<file path="src/rtl/if_fetch_unit.sv">
// Instruction-fetch stage: requester side of a combinational instruction memory.
// Holds the byte PC, presents the word index, and captures the returned
// instruction into the IF/ID register. Handles stall, branch redirect, halt
// detection and fetch/bubble performance counters.
//
// Ports:
//   clk, reset         - clock; asynchronous active-high reset
//   imem_addr          - word index {2'b00, pc[63:2]} (combinational)
//   imem_instruction   - instruction for imem_addr, same cycle
//   stall              - hold IF and IF/ID
//   branch_taken/_target - redirect request from EX
//   pc                 - current fetch byte address
//   if_id_pc/_instr/_valid - IF/ID pipeline register
//   halted             - high while in HALT
//   misaligned         - sticky, set on a redirect target with [1:0] != 0
//   fetch_count        - saturating count of instructions issued into IF/ID
//   bubble_count       - saturating count of RUN/HALT cycles with no issue
module if_fetch_unit #(
  parameter logic [63:0] RESET_PC  = 64'h0,
  parameter int          MEM_DEPTH = 64,
  parameter logic [31:0] NOP_INSTR = 32'h00000013
) (
  input  logic        clk,
  input  logic        reset,
  output logic [63:0] imem_addr,
  input  logic [31:0] imem_instruction,
  input  logic        stall,
  input  logic        branch_taken,
  input  logic [63:0] branch_target,
  output logic [63:0] pc,
  output logic [63:0] if_id_pc,
  output logic [31:0] if_id_instr,
  output logic        if_id_valid,
  output logic        halted,
  output logic        misaligned,
  output logic [31:0] fetch_count,
  output logic [31:0] bubble_count
);

  typedef enum logic [1:0] {BOOT, RUN, HALT} state_t;

  state_t      state, state_n;
  logic [63:0] pc_n, if_id_pc_n;
  logic [31:0] if_id_instr_n;
  logic        if_id_valid_n, misaligned_n;
  logic        fetch_inc, bubble_inc, bubble_ld;
  logic        out_of_range, tgt_mis;

  assign imem_addr    = {2'b00, pc[63:2]};
  assign out_of_range = imem_addr >= 64'(MEM_DEPTH);
  assign tgt_mis      = branch_target[1:0] != 2'b00;

  // State register
  always_ff @(posedge clk or posedge reset) begin
    if (reset) state <= BOOT;
    else       state <= state_n;
  end

  // Next-state and datapath decisions
  always_comb begin
    state_n       = state;
    pc_n          = pc;
    if_id_pc_n    = if_id_pc;
    if_id_instr_n = if_id_instr;
    if_id_valid_n = if_id_valid;
    misaligned_n  = misaligned;
    fetch_inc     = 1'b0;
    bubble_inc    = 1'b0;
    bubble_ld     = 1'b0;
    unique case (state)
      BOOT: state_n = RUN;
      RUN: begin
        if (branch_taken) begin
          // redirect beats stall; a bad target parks the fetcher in HALT
          bubble_ld  = 1'b1;
          bubble_inc = 1'b1;
          if (tgt_mis) begin
            misaligned_n = 1'b1;
            state_n      = HALT;
          end else begin
            pc_n = branch_target;
          end
        end else if (stall) begin
          bubble_inc = 1'b1;
        end else if (out_of_range || imem_instruction == 32'h0) begin
          bubble_ld  = 1'b1;
          bubble_inc = 1'b1;
          state_n    = HALT;
        end else begin
          if_id_pc_n    = pc;
          if_id_instr_n = imem_instruction;
          if_id_valid_n = 1'b1;
          pc_n          = pc + 64'd4;
          fetch_inc     = 1'b1;
        end
      end
      HALT: begin
        // halt may come from fetching past an unresolved branch, so an
        // aligned redirect resumes fetching
        bubble_ld  = 1'b1;
        bubble_inc = 1'b1;
        if (branch_taken) begin
          if (tgt_mis) begin
            misaligned_n = 1'b1;
          end else begin
            pc_n    = branch_target;
            state_n = RUN;
          end
        end
      end
      default: state_n = BOOT;
    endcase
    if (bubble_ld) begin
      if_id_pc_n    = 64'h0;
      if_id_instr_n = NOP_INSTR;
      if_id_valid_n = 1'b0;
    end
  end

  // Datapath registers and saturating counters
  always_ff @(posedge clk or posedge reset) begin
    if (reset) begin
      pc           <= RESET_PC;
      if_id_pc     <= 64'h0;
      if_id_instr  <= NOP_INSTR;
      if_id_valid  <= 1'b0;
      halted       <= 1'b0;
      misaligned   <= 1'b0;
      fetch_count  <= 32'h0;
      bubble_count <= 32'h0;
    end else begin
      pc          <= pc_n;
      if_id_pc    <= if_id_pc_n;
      if_id_instr <= if_id_instr_n;
      if_id_valid <= if_id_valid_n;
      halted      <= (state_n == HALT);
      misaligned  <= misaligned_n;
      if (fetch_inc && fetch_count != 32'hFFFF_FFFF)
        fetch_count <= fetch_count + 32'd1;
      if (bubble_inc && bubble_count != 32'hFFFF_FFFF)
        bubble_count <= bubble_count + 32'd1;
    end
  end

endmodule
</file>
<file path="config.mk">
export PLATFORM = ihp-sg13g2
export DESIGN_NAME = if_fetch_unit
export DESIGN_NICKNAME = d
export VERILOG_FILES = /design/src/rtl/if_fetch_unit.sv
export SDC_FILE = /design/constraint.sdc
export NUM_CORES = 1
export LEC_CHECK = 0
export BUFFER_PORTS_ARGS = -buffer_cell sg13g2_buf_2
export CORE_MARGIN = 24
export CORE_UTILIZATION = 32
export CTS_CLUSTER_SIZE = 6
export DETAILED_ROUTE_END_ITERATION = 7
export GPL_TIMING_DRIVEN = 0
export PLACE_DENSITY = 0.53
export SLEW_MARGIN = 10
export SYNTH_ARGS = -nofsm -noshare
export SYNTH_HDL_FRONTEND = slang
export SYNTH_SLANG_ARGS = --single-unit
</file>
<file path="constraint.sdc">
create_clock -name clk -period 8.4 [get_ports clk]
set_input_delay 1.68 -clock clk [delete_from_list [all_inputs] [get_ports clk]]
set_output_delay 1.68 -clock clk [all_outputs]
set_load 0.005 [all_outputs]
</file>
# --- Yosys cells after proc, flatten, opt, wreduce, memory -nomap -nowiden ---
# Cells that the tools add are included.
# Widths: inputs -> output; s select.
classes:
  muxes: 39
  reduce_logical: 12
  n_lt_le_gt_ge: 1
  n_eq_ne: 11
  n_addsub: 3
op_table:
  columns: ["cell", "count"]
  rows:
  - ["$mux 64", 10]
  - ["$mux 32", 5]
  - ["$pmux 64 s2", 1]
  - ["$add 32x1->32 const B", 2]
  - ["$add 64x3->64 const B", 1]
  - ["$ne 32x32->1 const B", 2]
  - ["$ge 62x7->1 const B", 1]
  - ["$logic_not 32->1", 1]
  - ["$mux 1", 14]
  - ["$mux 2", 6]
  - ["$reduce_and 4->1", 2]
  - ["$ne 3x3->1 const B", 2]
  - ["$pmux 2 s3", 1]
  - ["$reduce_bool 2->1", 3]
  - ["$eq 2x2->1 const B", 2]
  - ["$ne 2x1->1 const B", 2]
  - ["$ne 2x2->1 const B", 2]
  - ["$pmux 1 s2", 2]
  - ["$reduce_and 3->1", 1]
  - ["$eq 2x1->1 const B", 1]
  - ["$logic_and 1x1->1", 2]
  - ["$logic_not 2->1", 1]
  - ["$reduce_or 2->1", 1]
  - ["$logic_or 1x1->1", 1]
word_totals:
  wordCells: 75
  inputBits: 100
  regBits: 229
  out_inout_bits: 291

# --- Logic depth before layout (Yosys ltp) ---
# Gate-level depths: netlist of run 1.
depth:
  word_depth: 8
  depth_mapped: 10
  ltp_nobuf: 6

# --- Worst setup path after synthesis of run 1 ---
# No wires, ideal clock.
synth_timing:
  kind: "input to register"
  start: "input port imem_instruction[17]"
  end: "register bubble_count[11]"
  required_time_ns: 8.276
  setup_ns: 0.124
  path_slack_ns: 5.518
  stages: 9
  t_arrival_ns: 2.757
  path_buffers: 3
  cell_sequence: "nor4_1 -> nand4_1 -> or2_1 -> buf_1 -> and4_1 -> buf_1 -> buf_2 -> nor4_1 -> xor2_1"
synth_via:
  elab_chain_len: 7
synth_lines:
  columns: ["element", "line", "rtl"]
  rows:
  - ["start, declared", "26", "input logic [31:0] imem_instruction,"]
  - ["$logic_not 32->1", "85", "end else if (out_of_range || imem_instruction == 32'h0) begin"]
  - ["$logic_or 1x1->1", "85", null]
  - ["$mux 1", "85", null]
  - ["$mux 1", "83", "end else if (stall) begin"]
  - ["$mux 1", "73", "if (branch_taken) begin"]
  - ["$pmux 1 s2", "70", "unique case (state)"]
  - ["$logic_and 1x1->1", "140", "if (bubble_inc && bubble_count != 32'hFFFF_FFFF)"]
  - ["end signal, assigned", "141", "bubble_count <= bubble_count + 32'd1;"]
  - ["end, declared", "37", "output logic [31:0] bubble_count"]
# No other way between the ends.
# A chain may end at the register's enable or synchronous reset.

# --- Worst setup path in the final report of run 1 ---
layout_timing:
  start: "input port imem_instruction[8]"
  end: "register if_id_instr[2]"
layout_via:
  elab_chain_len: 8
  elab_cells_between_ends: 12
  cone_classes: "eq/ne: 3; mux: 5; reduce/logical: 4"
layout_lines:
  columns: ["element", "line", "rtl"]
  rows:
  - ["$logic_not 32->1 (*)", "85", null]
  - ["$logic_or 1x1->1 (*)", "85", null]
  - ["$mux 1", "85", null]
  - ["$mux 1", "83", null]
  - ["$mux 1", "73", null]
  - ["$pmux 1 s2", "70", null]
  - ["$ne 2x2->1 (no source line), or another cell as far along", null, null]
  - ["$reduce_and 4->1 (no source line)", null, null]
  - ["end signal, assigned", "134", "if_id_instr <= if_id_instr_n;"]
  - ["end, declared", "32", "output logic [31:0] if_id_instr,"]
# Every way passes the cells marked *; elsewhere a longest branch is shown, timed or not.

==> results of run 1 <==
how the worst max path moves through the flow:
stage / startpoint / to / depth (start not counted)
global placement: reset / pc[59]$_DFFE_PP0P_ / 2
detailed placement: branch_target[0] / pc[56]$_DFFE_PP0P_ / 9
global route: imem_instruction[17] / if_id_instr[1]$_DFFE_PP1P_ / 12
CTS: branch_target[0] / pc[56]$_DFFE_PP0P_ / 9
finish: imem_instruction[8] / if_id_instr[2]$_DFFE_PP0P_ / 12
floorplan: reset / bubble_count[0]$_DFFE_PP0P_ / 1
metal layers:
metal,track usage,share of wire,vias to the layer above
Metal4,0.001612,0.014,0
Metal3,0.1340,0.46,87
Metal5,0,0,-
Metal2,0.1983,0.53,3963
Metal1,-,-,4432
layout by cell type, fill, tap and decap left out, drive strengths merged, types with 3 or more instances in the layout:
| master | count |
|---|---|
| buf | 625 |
| dfrbpq | 228 |
| inv | 94 |
| o21ai | 71 |
| and2 | 66 |
| nand2 | 66 |
| nor4 | 46 |
| nand3 | 43 |
| xor2 | 39 |
| nor3 | 37 |
| mux2 | 33 |
| nand4 | 28 |
| nor2 | 27 |
| xnor2 | 21 |
| and4 | 13 |
| nand2b | 11 |
| a22oi | 9 |
| or2 | 6 |
| a221oi | 6 |
| and3 | 5 |
| a21o | 5 |
| a21oi | 3 |
logic make-up (layout without fill, tap and decap cells):
group,count (synthesis),count (layout)
AOI/OAI and AO/OA,94,94
DFF,228,228
muxes,33,33
and+or+nand+nor,352,352
other,1,2
buffers and inverters,210,719
xor gates and xnor gates,60,60
power by group through the flow:
stage	sequential, mW	clock (mW)	combinational (mW)
after floorplan	1.81	0	0.308
after global placement	1.86	0	0.655
after detailed placement	1.84	0	0.687
after CTS	1.83	1.14	0.689
after global routing	1.85	1.19	0.750
final	1.83	1.13	0.674
cell type report:
class	count	area share
Buffer	116	0.03760
Clock buffer	49	0.08284
Inverter	94	0.02091
Multi-Input combinational cell	539	0.2364
Sequential cell	228	0.4565
Tie cell	2	0.0005933
Timing Repair Buffer	460	0.1651
state kept, by name, summed over array words and instances, names as in the netlist:
register and flops:
if_id_valid 1, bubble_count 32, halted 1, if_id_instr 32
pc 64, misaligned 1, state 1, if_id_pc 64
fetch_count 32
critical path, cell delays in order:
cell,delay (ps)
buf_2,60
nor4_1,230
nand4_1,160
or2_1,150
buf_1,160
nand3_1,70
buf_2,120
buf_2,110
buf_1,200
buf_2,160
buf_1,190
o21ai_1,90
==> impl_results.md, run 1 <==
* R2r endpoint: if_id_instr[2]$_DFFE_PP0P_
* Starting Density at 0.3277
* Fmax at 310.1 MHz
* WL/cell at 35.97 um
* Initial DRC count at 415
* Placer's final routability congestion estimate at 0.5741
* Register Area at 11170 um^2
* Synthesized instance count at 978
* Synth area leader: dfrbpq_1
* Initial antenna violation count at 0
* Crit share post-route at 0.3839
* R2R Setup Slk at 6180 ps
* Root buffer cell: buf_8
* Pins over their fanout limit at 0
* Gate power share at 0.186
* Post-synth top cells: dfrbpq_1 (228), buf_1 (96), inv_1 (94), o21ai_1 (71), and2_1 (66)
* Clock power frac at 0.311
* Cells on worst reg2reg path at 10
* Hold WS at 267.2 ps
* Post-CTS sizing at 0
* Remaining DRCs at 0
* RSZ-0062 raised after global routing: false
* CP Max Fanout at 8
* Seq/Total Area, Yosys at 0.6073
* FP Rows at 62
* XOR/XNOR share of the synthesized area at 0.04735
* Fraction of layout cells with a size suffix above 1 at 0.3206
* CTS tree: built
* Worst Setup Start Kind: input pin
* Antenna diode count at 0
* Hold Path Origin: if_id_pc[44]$_DFFE_PP0P_
* Count of cell types in the netlist at 34
* Final setup vio count at 0
* Top FF cell, synth: dfrbpq_1
* Reg clk slew, reported paths at 20 ps
* Fill cells at 3333
* Tap Cells at 0
* Area of the multi-input gates at 5784 um^2
* Global-route wire length before repair at 74840 um
* Max_slew headroom at 0.7984
* Switching power at 837.9 uW
* Die W at 287.7 um
* Worst min path class: reg -> reg
* I/O Buffers at 386
* Clk_skew at 7.123 ps
* Vias at 8482
* Power Dens Cells at 148.4 nW/um^2
* Count of state elements after synthesis at 228
* DP Worst Slack at 4822 ps
* Synth area leaders: dfrbpq_1 (61%), buf_1 (3.8%), o21ai_1 (3.5%), and2_1 (3.3%), mux2_1 (3.3%)
* DIE HEIGHT at 287.7 um
* Total power at 3.631 mW
* Final setup margin at 5176 ps
* Crit Path Class: in -> reg
* Total wire length at 53530 um
* Metal3 WL at 24530 um
* CTS Buf Count at 47
* Vias in the first global route at 9012
* Hold path cells at 1
* Max Transition Viols Final at 0
* Mean Syn Cell Area at 18.81 um^2
* Metal4 WL at 740 um
* Worst slew pin tran at 505.6 ps
* Compound-Gate Fraction of Synth Area at 0.05000
* Total leakage power at 2150 nW
* Clock Sink Count at 228
* P_int at 2.791 mW
* Mapped Area at 18390 um^2
* Pin count of the biggest net entering global routing at 9
* Yosys Warn Count at 1
* Mux cell area share after synthesis at 0.03255
* Overall Global Routing Usage at 0.08186
* Final std cells w/o fill at 1488
* Simple-gate share of the synthesized area at 0.1846
* Largest family of logic cells by synthesized area: simple AND/OR/NAND/NOR gates
* Outcome: finished clean
* Placed Instances at 1439
* Final hold violations at 0
* Nets at 1588
* Worst path required time at 8580 ps
* RR Startpoint: pc[29]$_DFFE_PP0P_
* Crit. End Element: flop
* CP arrival at 3400 ps
* DIE AREA at 82800 um^2
* Pre-antenna DRT Iters at 5
* Top-count cell post-synth: dfrbpq_1
* Placed cell areas at 22440 um^2
* Clock Path Buffers at 3
* Final ANT Viol Nets at 0
* CTS H-tree lvls at 3
* Fin util at 0.4358
* Post-layout min period at 3224 ps
* Design Area, Final at 24470 um^2
* DP HPWL at 43670 um
* Area Growth Syn to Fin at 33.02%
* Hold-critical path endpoint: if_id_pc[44]$_DFFE_PP0P_
* Cts hold-fix bufs at 0
* # IOs at 391
* Setup total negative slack at 0 ps
* # Post-CTS Setup Buffers at 0
* Register share of total power at 0.503
* Synth top area share at 0.6073
* Max IR drop VDD at 2.511 mV
* Core area at 56130 um^2
* Switching Fraction at 0.2308
* Max-cap violations at 0
* Latest clock arrival within the worst-skew pair at 300 ps
* Grt ovf at 0
* DRT Metal2 WL at 28250 um
* Via/cell ratio at 5.700
(Power assumes the default switching activity.)
==> run 2, diff against run 1 <==
--- a/config.mk
+++ b/config.mk
@@ -5,6 +5,7 @@
 export SDC_FILE = /design/constraint.sdc
 export NUM_CORES = 1
 export LEC_CHECK = 0
+export ABC_AREA = 1
 export BUFFER_PORTS_ARGS = -buffer_cell sg13g2_buf_2
 export CORE_MARGIN = 24
 export CORE_UTILIZATION = 32
==> constraint.sdc (replaced) <==
create_clock -name clk -period 3.3 [get_ports clk]
set_input_delay 0.66 -clock clk [delete_from_list [all_inputs] [get_ports clk]]
set_output_delay 0.66 -clock clk [all_outputs]
set_load 0.005 [all_outputs]
==> impl_results.md, run 2 <==
* Max IR drop VDD at 5.182 mV
* Synth area leader: dfrbpq_1
* Clock power frac at 0.292
* Starting Density at 0.3246
* Post-synth top cells: dfrbpq_1 (228), nand2_1 (165), inv_1 (154), buf_1 (110), o21ai_1 (106)
* RSZ-0062 raised after global routing: false
* Crit. End Element: flop
* Total power at 9.899 mW
* Mean Syn Cell Area at 15.89 um^2
* Placed Instances at 1722
* Worst min path class: reg -> reg
* Cell at the slowest stage of the critical path: nand4_1
* Seq/Total Area, Yosys at 0.5622
* Worst Setup Start Kind: flop
* Core area at 61210 um^2
* Global-route wire length before repair at 88140 um
* Cells along the critical path: nand2_1 > nor3_2 > nand4_1 > nor3_2 > nand4_1 > nor3_1 > nand4_1 > nor3_1 > nand4_1 > nor3_1 > nand3_1 > nor3_1 > nand3_1 > nor3_1 > nand2_1 > nand2_1 > nand3_1 > nand2_1 > nand2_1
* Pin count of the biggest net entering global routing at 9
* Commonest non-fill, non-tap cell in the layout: buf_2
* Pre-antenna DRT Iters at 5
* Fraction of layout cells with a size suffix above 1 at 0.2721
* Latest clock arrival within the worst-skew pair at 310 ps
* Grt ovf at 0
* Top-count cell post-synth: dfrbpq_1
* Clk_skew at 16.47 ps
* Max-cap violations at 0
* DRT Metal2 WL at 32630 um
* DIE AREA at 88310 um^2
* Clock Path Buffers at 3
* Largest registers: if_id_pc (64), pc (64)
* Pins over their fanout limit at 0
* Nets at 1875
* Synth top area share at 0.5622
* Area of the multi-input gates at 6947 um^2
* Worst path required time at 3490 ps
* Final std cells w/o fill at 1775
* # IOs at 391
* Clock Sink Count at 228
* CTS H-tree lvls at 3
* Via/cell ratio at 5.833
* Root buffer cell: buf_8
* Total wire length at 62740 um
* Register share of total power at 0.475
* Post-layout min period at 3032 ps
* Count of state elements after synthesis at 228
* Placer's final routability congestion estimate at 0.5777
* Vias in the first global route at 10580
* Power Dens Cells at 379.3 nW/um^2
* Reg clk slew, reported paths at 20 ps
* Max Transition Viols Final at 0
* Outcome: finished clean
* Worst slew pin tran at 501.8 ps
* CTS Buf Count at 47
* Count of cell types in the netlist at 35
* Overall Global Routing Usage at 0.09009
* Crit share post-route at 0.9187
* DIE HEIGHT at 297.2 um
* DP Worst Slack at -95.16 ps
* DP HPWL at 51220 um
* Placed cell areas at 24000 um^2
* Fill cells at 3807
* Synthesized instance count at 1250
* Most frequent cells in the layout: buf_2 (394), dfrbpq_1 (228), buf_1 (192), nand2_1 (165), inv_1 (153)
* I/O Buffers at 388
* Register Area at 11170 um^2
* FP Rows at 65
* Top FF cell, synth: dfrbpq_1
* Fmax at 329.8 MHz
* Switching Fraction at 0.2712
* Antenna diode count at 0
* Initial DRC count at 583
* Final setup margin at 268.2 ps
* Vias at 10350
* Die W at 297.2 um
* Mapped Area at 19870 um^2
* Final setup vio count at 0
* CP arrival at 3220 ps
* Initial antenna violation count at 0
* Final hold violations at 0
* CP Max Fanout at 6
* P_int at 7.212 mW
* Synth area leaders: dfrbpq_1 (56%), nand2_1 (6.0%), o21ai_1 (4.8%), inv_1 (4.2%), buf_1 (4.0%)
* WL/cell at 35.34 um
* Max_slew headroom at 0.7999
* Total leakage power at 2341 nW
* Gate power share at 0.233
* Remaining DRCs at 0
* Max incr delay on CP at 300 ps
* Final ANT Viol Nets at 0
* Yosys Warn Count at 1
* Crit Path Class: reg -> reg
* Tap Cells at 0
* Area Growth Syn to Fin at 31.38%
* Switching power at 2.685 mW
* Metal3 WL at 28440 um
* Design Area, Final at 26100 um^2
* Metal4 WL at 1662 um
* CTS tree: built
-- run 2: area by class of cell --
class	count	share of cell area
Tie cell	2	0.0005561
Multi-Input combinational cell	746	0.2662
Sequential cell	228	0.4279
Clock buffer	49	0.07764
Timing Repair Buffer	475	0.1596
Inverter	157	0.03316
Buffer	118	0.03496
-- run 2: kinds of logic (layout without fill, tap and decap cells) --
kind of cell	after synthesis	count (layout)	synth area share
XOR/XNOR	52	52	0.03799
flip-flops	228	228	0.5622
other	1	2	0.0003653
AO/OA/AOI/OAI	208	208	0.09715
buffers and inverters	275	799	0.08941
AND/OR/NAND/NOR	485	485	0.2120
multiplexers	1	1	0.0009133
-- run 2: critical path: cells and delay by family (launching register included) --
kind | cells | cell delay, ps
simple gates | 19 | 2680
flops | 1 | 240
-- run 2: power groups by stage --
stage	clock network [mW]	logic (mW)	registers (mW)
after floorplan	0	1.12	4.59
after global placement	0	2.20	4.75
after detailed placement	0	2.32	4.73
after CTS	2.92	2.33	4.71
after global routing	3.03	2.57	4.76
final	2.89	2.31	4.70
-- run 2: final timing paths --
path | to | from | cells past startpoint | slack (ps)
worst max-delay path | pc[60]$_DFFE_PP0P_ | pc[2]$_DFFE_PP0P_ | 19 | 270
worst min-delay path | if_id_pc[58]$_DFFE_PP0P_ | if_id_pc[58]$_DFFE_PP0P_ | 1 | 270
worst max register to register | pc[60]$_DFFE_PP0P_ | pc[2]$_DFFE_PP0P_ | 19 | 270
worst min register to register | if_id_pc[58]$_DFFE_PP0P_ | if_id_pc[58]$_DFFE_PP0P_ | 1 | 270
max in group asynchronous | if_id_pc[41]$_DFFE_PP0P_ | reset | 6 | 1650
min in group asynchronous | pc[9]$_DFFE_PP0P_ | reset | 3 | 750
-- run 2: timing repair --
item                                    in CTS  in global routing
endpoints found under the setup margin       0                 27
setup buffers                                0                  4
gates resized for setup                      0                  6
hold buffers                                 0                  0
-- run 2: metrics by stage --
stage / utilization / hold slack [ps] / setup TNS [ps]
2_1_floorplan: - / 264.9 / 0
3_3_place_gp: 0.3822 / 264.1 / -105620
3_5_place_dp: 0.3921 / 265.8 / -634.0
4_1_cts: 0.4252 / 273.2 / 0
5_1_grt: 0.4264 / 277.3 / 0
6_report: 0.4264 / 269.6 / 0
-- run 2: routing by layer --
layer   track usage  part of all wire
Metal5            0                 0
Metal3       0.1471              0.45
Metal2       0.2199              0.52
Metal4    0.0005305             0.026
==> run 3, diff against run 2 <==
--- a/config.mk
+++ b/config.mk
@@ -8,11 +8,12 @@
 export ABC_AREA = 1
 export BUFFER_PORTS_ARGS = -buffer_cell sg13g2_buf_2
 export CORE_MARGIN = 24
-export CORE_UTILIZATION = 32
+export CORE_UTILIZATION = 52
 export CTS_CLUSTER_SIZE = 6
 export DETAILED_ROUTE_END_ITERATION = 7
 export GPL_TIMING_DRIVEN = 0
-export PLACE_DENSITY = 0.53
+export MAX_ROUTING_LAYER = Metal4
+export PLACE_DENSITY = 0.8
 export SLEW_MARGIN = 10
 export SYNTH_ARGS = -nofsm -noshare
 export SYNTH_HDL_FRONTEND = slang
==> impl_results.md, run 3 (same netlist as run 2, synthesis figures left out) <==
* Root buffer cell: buf_8
* R2R Setup Slk at 230 ps
* Cts hold-fix bufs at 0
* Final std cells w/o fill at 1777
* Reg clk slew, reported paths at 20 ps
* Final ANT Viol Nets at 0
* CTS tree: built
* Final hold violations at 0
* Max Transition Viols Final at 0
* Pins over their fanout limit at 0
* WL/cell at 33.20 um
* Placed Instances at 1723
* Final setup vio count at 0
* CTS Buf Count at 47
* Commonest non-fill, non-tap cell in the layout: buf_2
* Max-cap violations at 0
* Remaining DRCs at 0
* Vias in the first global route at 10750
* Area Growth Syn to Fin at 31.40%
* Crit. End Element: flop
* Core area at 37660 um^2
* CTS H-tree lvls at 3
* Post-layout min period at 3067 ps
* I/O Buffers at 388
* Vias at 10780
* Nets at 1877
* Tap Cells at 0
* Power Dens Cells at 377.1 nW/um^2
* Outcome: finished clean
* CP arrival at 3250 ps
* Max_slew headroom at 0.8444
* DIE AREA at 59280 um^2
* DP Worst Slack at 92.86 ps
* Via/cell ratio at 6.067
* Latest clock arrival within the worst-skew pair at 310 ps
* Fraction of layout cells with a size suffix above 1 at 0.2712
* Total leakage power at 914.5 nW
* Starting Density at 0.5275
* Worst slew pin tran at 390.3 ps
* DP HPWL at 46800 um
* Crit share post-route at 0.9295
* Placer's final routability congestion estimate at 0.7423
* Worst Setup Start Kind: flop
* Pin count of the biggest net entering global routing at 9
* Die W at 243.5 um
* Most frequent cells in the layout: buf_2 (394), dfrbpq_1 (228), buf_1 (195), nand2_1 (165), inv_1 (153)
* Largest registers: if_id_pc (64), pc (64)
* DIE HEIGHT at 243.5 um
* Worst min path class: reg -> reg
* Total wire length at 58990 um
* Overall Global Routing Usage at 0.1767
* Global-route wire length before repair at 84910 um
* CP Max Fanout at 6
* Final setup margin at 232.8 ps
* Grt ovf at 0
* Initial DRC count at 890
* Fmax at 326.0 MHz
* Max IR drop VDD at 8.316 mV
* Worst path required time at 3480 ps
* Clock Path Buffers at 3
* Crit Path Class: reg -> reg
* Antenna diode count at 0
* Clk_skew at 11.46 ps
* # IOs at 391
* Clock Sink Count at 228
* FP Rows at 51
* Pre-antenna DRT Iters at 5
* Initial antenna violation count at 0
## run 3: through the flow
| stage | util | power (mW) | instance area (um^2) | TNS [ps] | hold slack (ps) |
|---|---|---|---|---|---|
| final | 0.6932 | 9.844 | 26110 | 0 | 273.0 |
| after global routing | 0.6932 | 10.24 | 26110 | -1.236 | 282.9 |
| after CTS | 0.6912 | 9.819 | 26030 | 0 | 273.6 |
| after detailed placement | 0.6374 | 6.961 | 24010 | 0 | 265.8 |
| after global placement | 0.6212 | 6.818 | 23400 | -54910 | 264.5 |
| after floorplan | - | 5.715 | 19880 | 0 | 264.9 |
## run 3: path summary, 6_finish.rpt
path                                                to  cells past startpoint                      from
setup / recovery                    pc[48]$_DFFE_PP0P_                     18         pc[2]$_DFFE_PP0P_
hold / removal                if_id_pc[35]$_DFFE_PP0P_                      1  if_id_pc[35]$_DFFE_PP0P_
setup reg to reg                    pc[48]$_DFFE_PP0P_                     18         pc[2]$_DFFE_PP0P_
hold reg to reg               if_id_pc[35]$_DFFE_PP0P_                      1  if_id_pc[35]$_DFFE_PP0P_
max in group asynchronous   fetch_count[2]$_DFFE_PP0P_                      6                     reset
min in group asynchronous  bubble_count[9]$_DFFE_PP0P_                      4                     reset
## run 3: timing repair
action                                 CTS  global route
resized for setup                        0             6
setup endpoints to repair                0            26
endpoints found under the hold margin    0             0
setup buffers                            0             5
## run 3: area by class of cell
class                      instances  area, um^2
timing repair buffer             477        4173
buffer                           118       912.6
clock buffer                      49        2027
multi-input combinational        746        6944
sequential                       228       11170
tie                                2       14.52
inverter                         157       865.5
fill                            1757       11560
## run 3: per-layer routing
metal	wire, um	track usage
Metal5	0	-
Metal4	3992	0.008176
Metal3	25090	0.1931
Metal2	29910	0.3244
## run 3: worst max-delay path, stage by stage, from the launching register on
cell	delay, ps
dfrbpq_1	240
nand2_1	170
nor3_2	150
nand4_1	270
nor3_2	200
nand4_1	160
nor3_1	120
nand4_1	160
nor3_1	140
nand4_1	140
nor3_1	180
nand3_1	230
nor3_1	160
nand3_1	100
nor3_1	210
nand2_1	90
nand3_1	60
nand3_1	110
nand2_1	60
## run 3: power by group
part | switching [mW] | internal, mW
registers | 0.378 | 4.31
logic | 1.35 | 0.953
clock network | 0.906 | 1.95
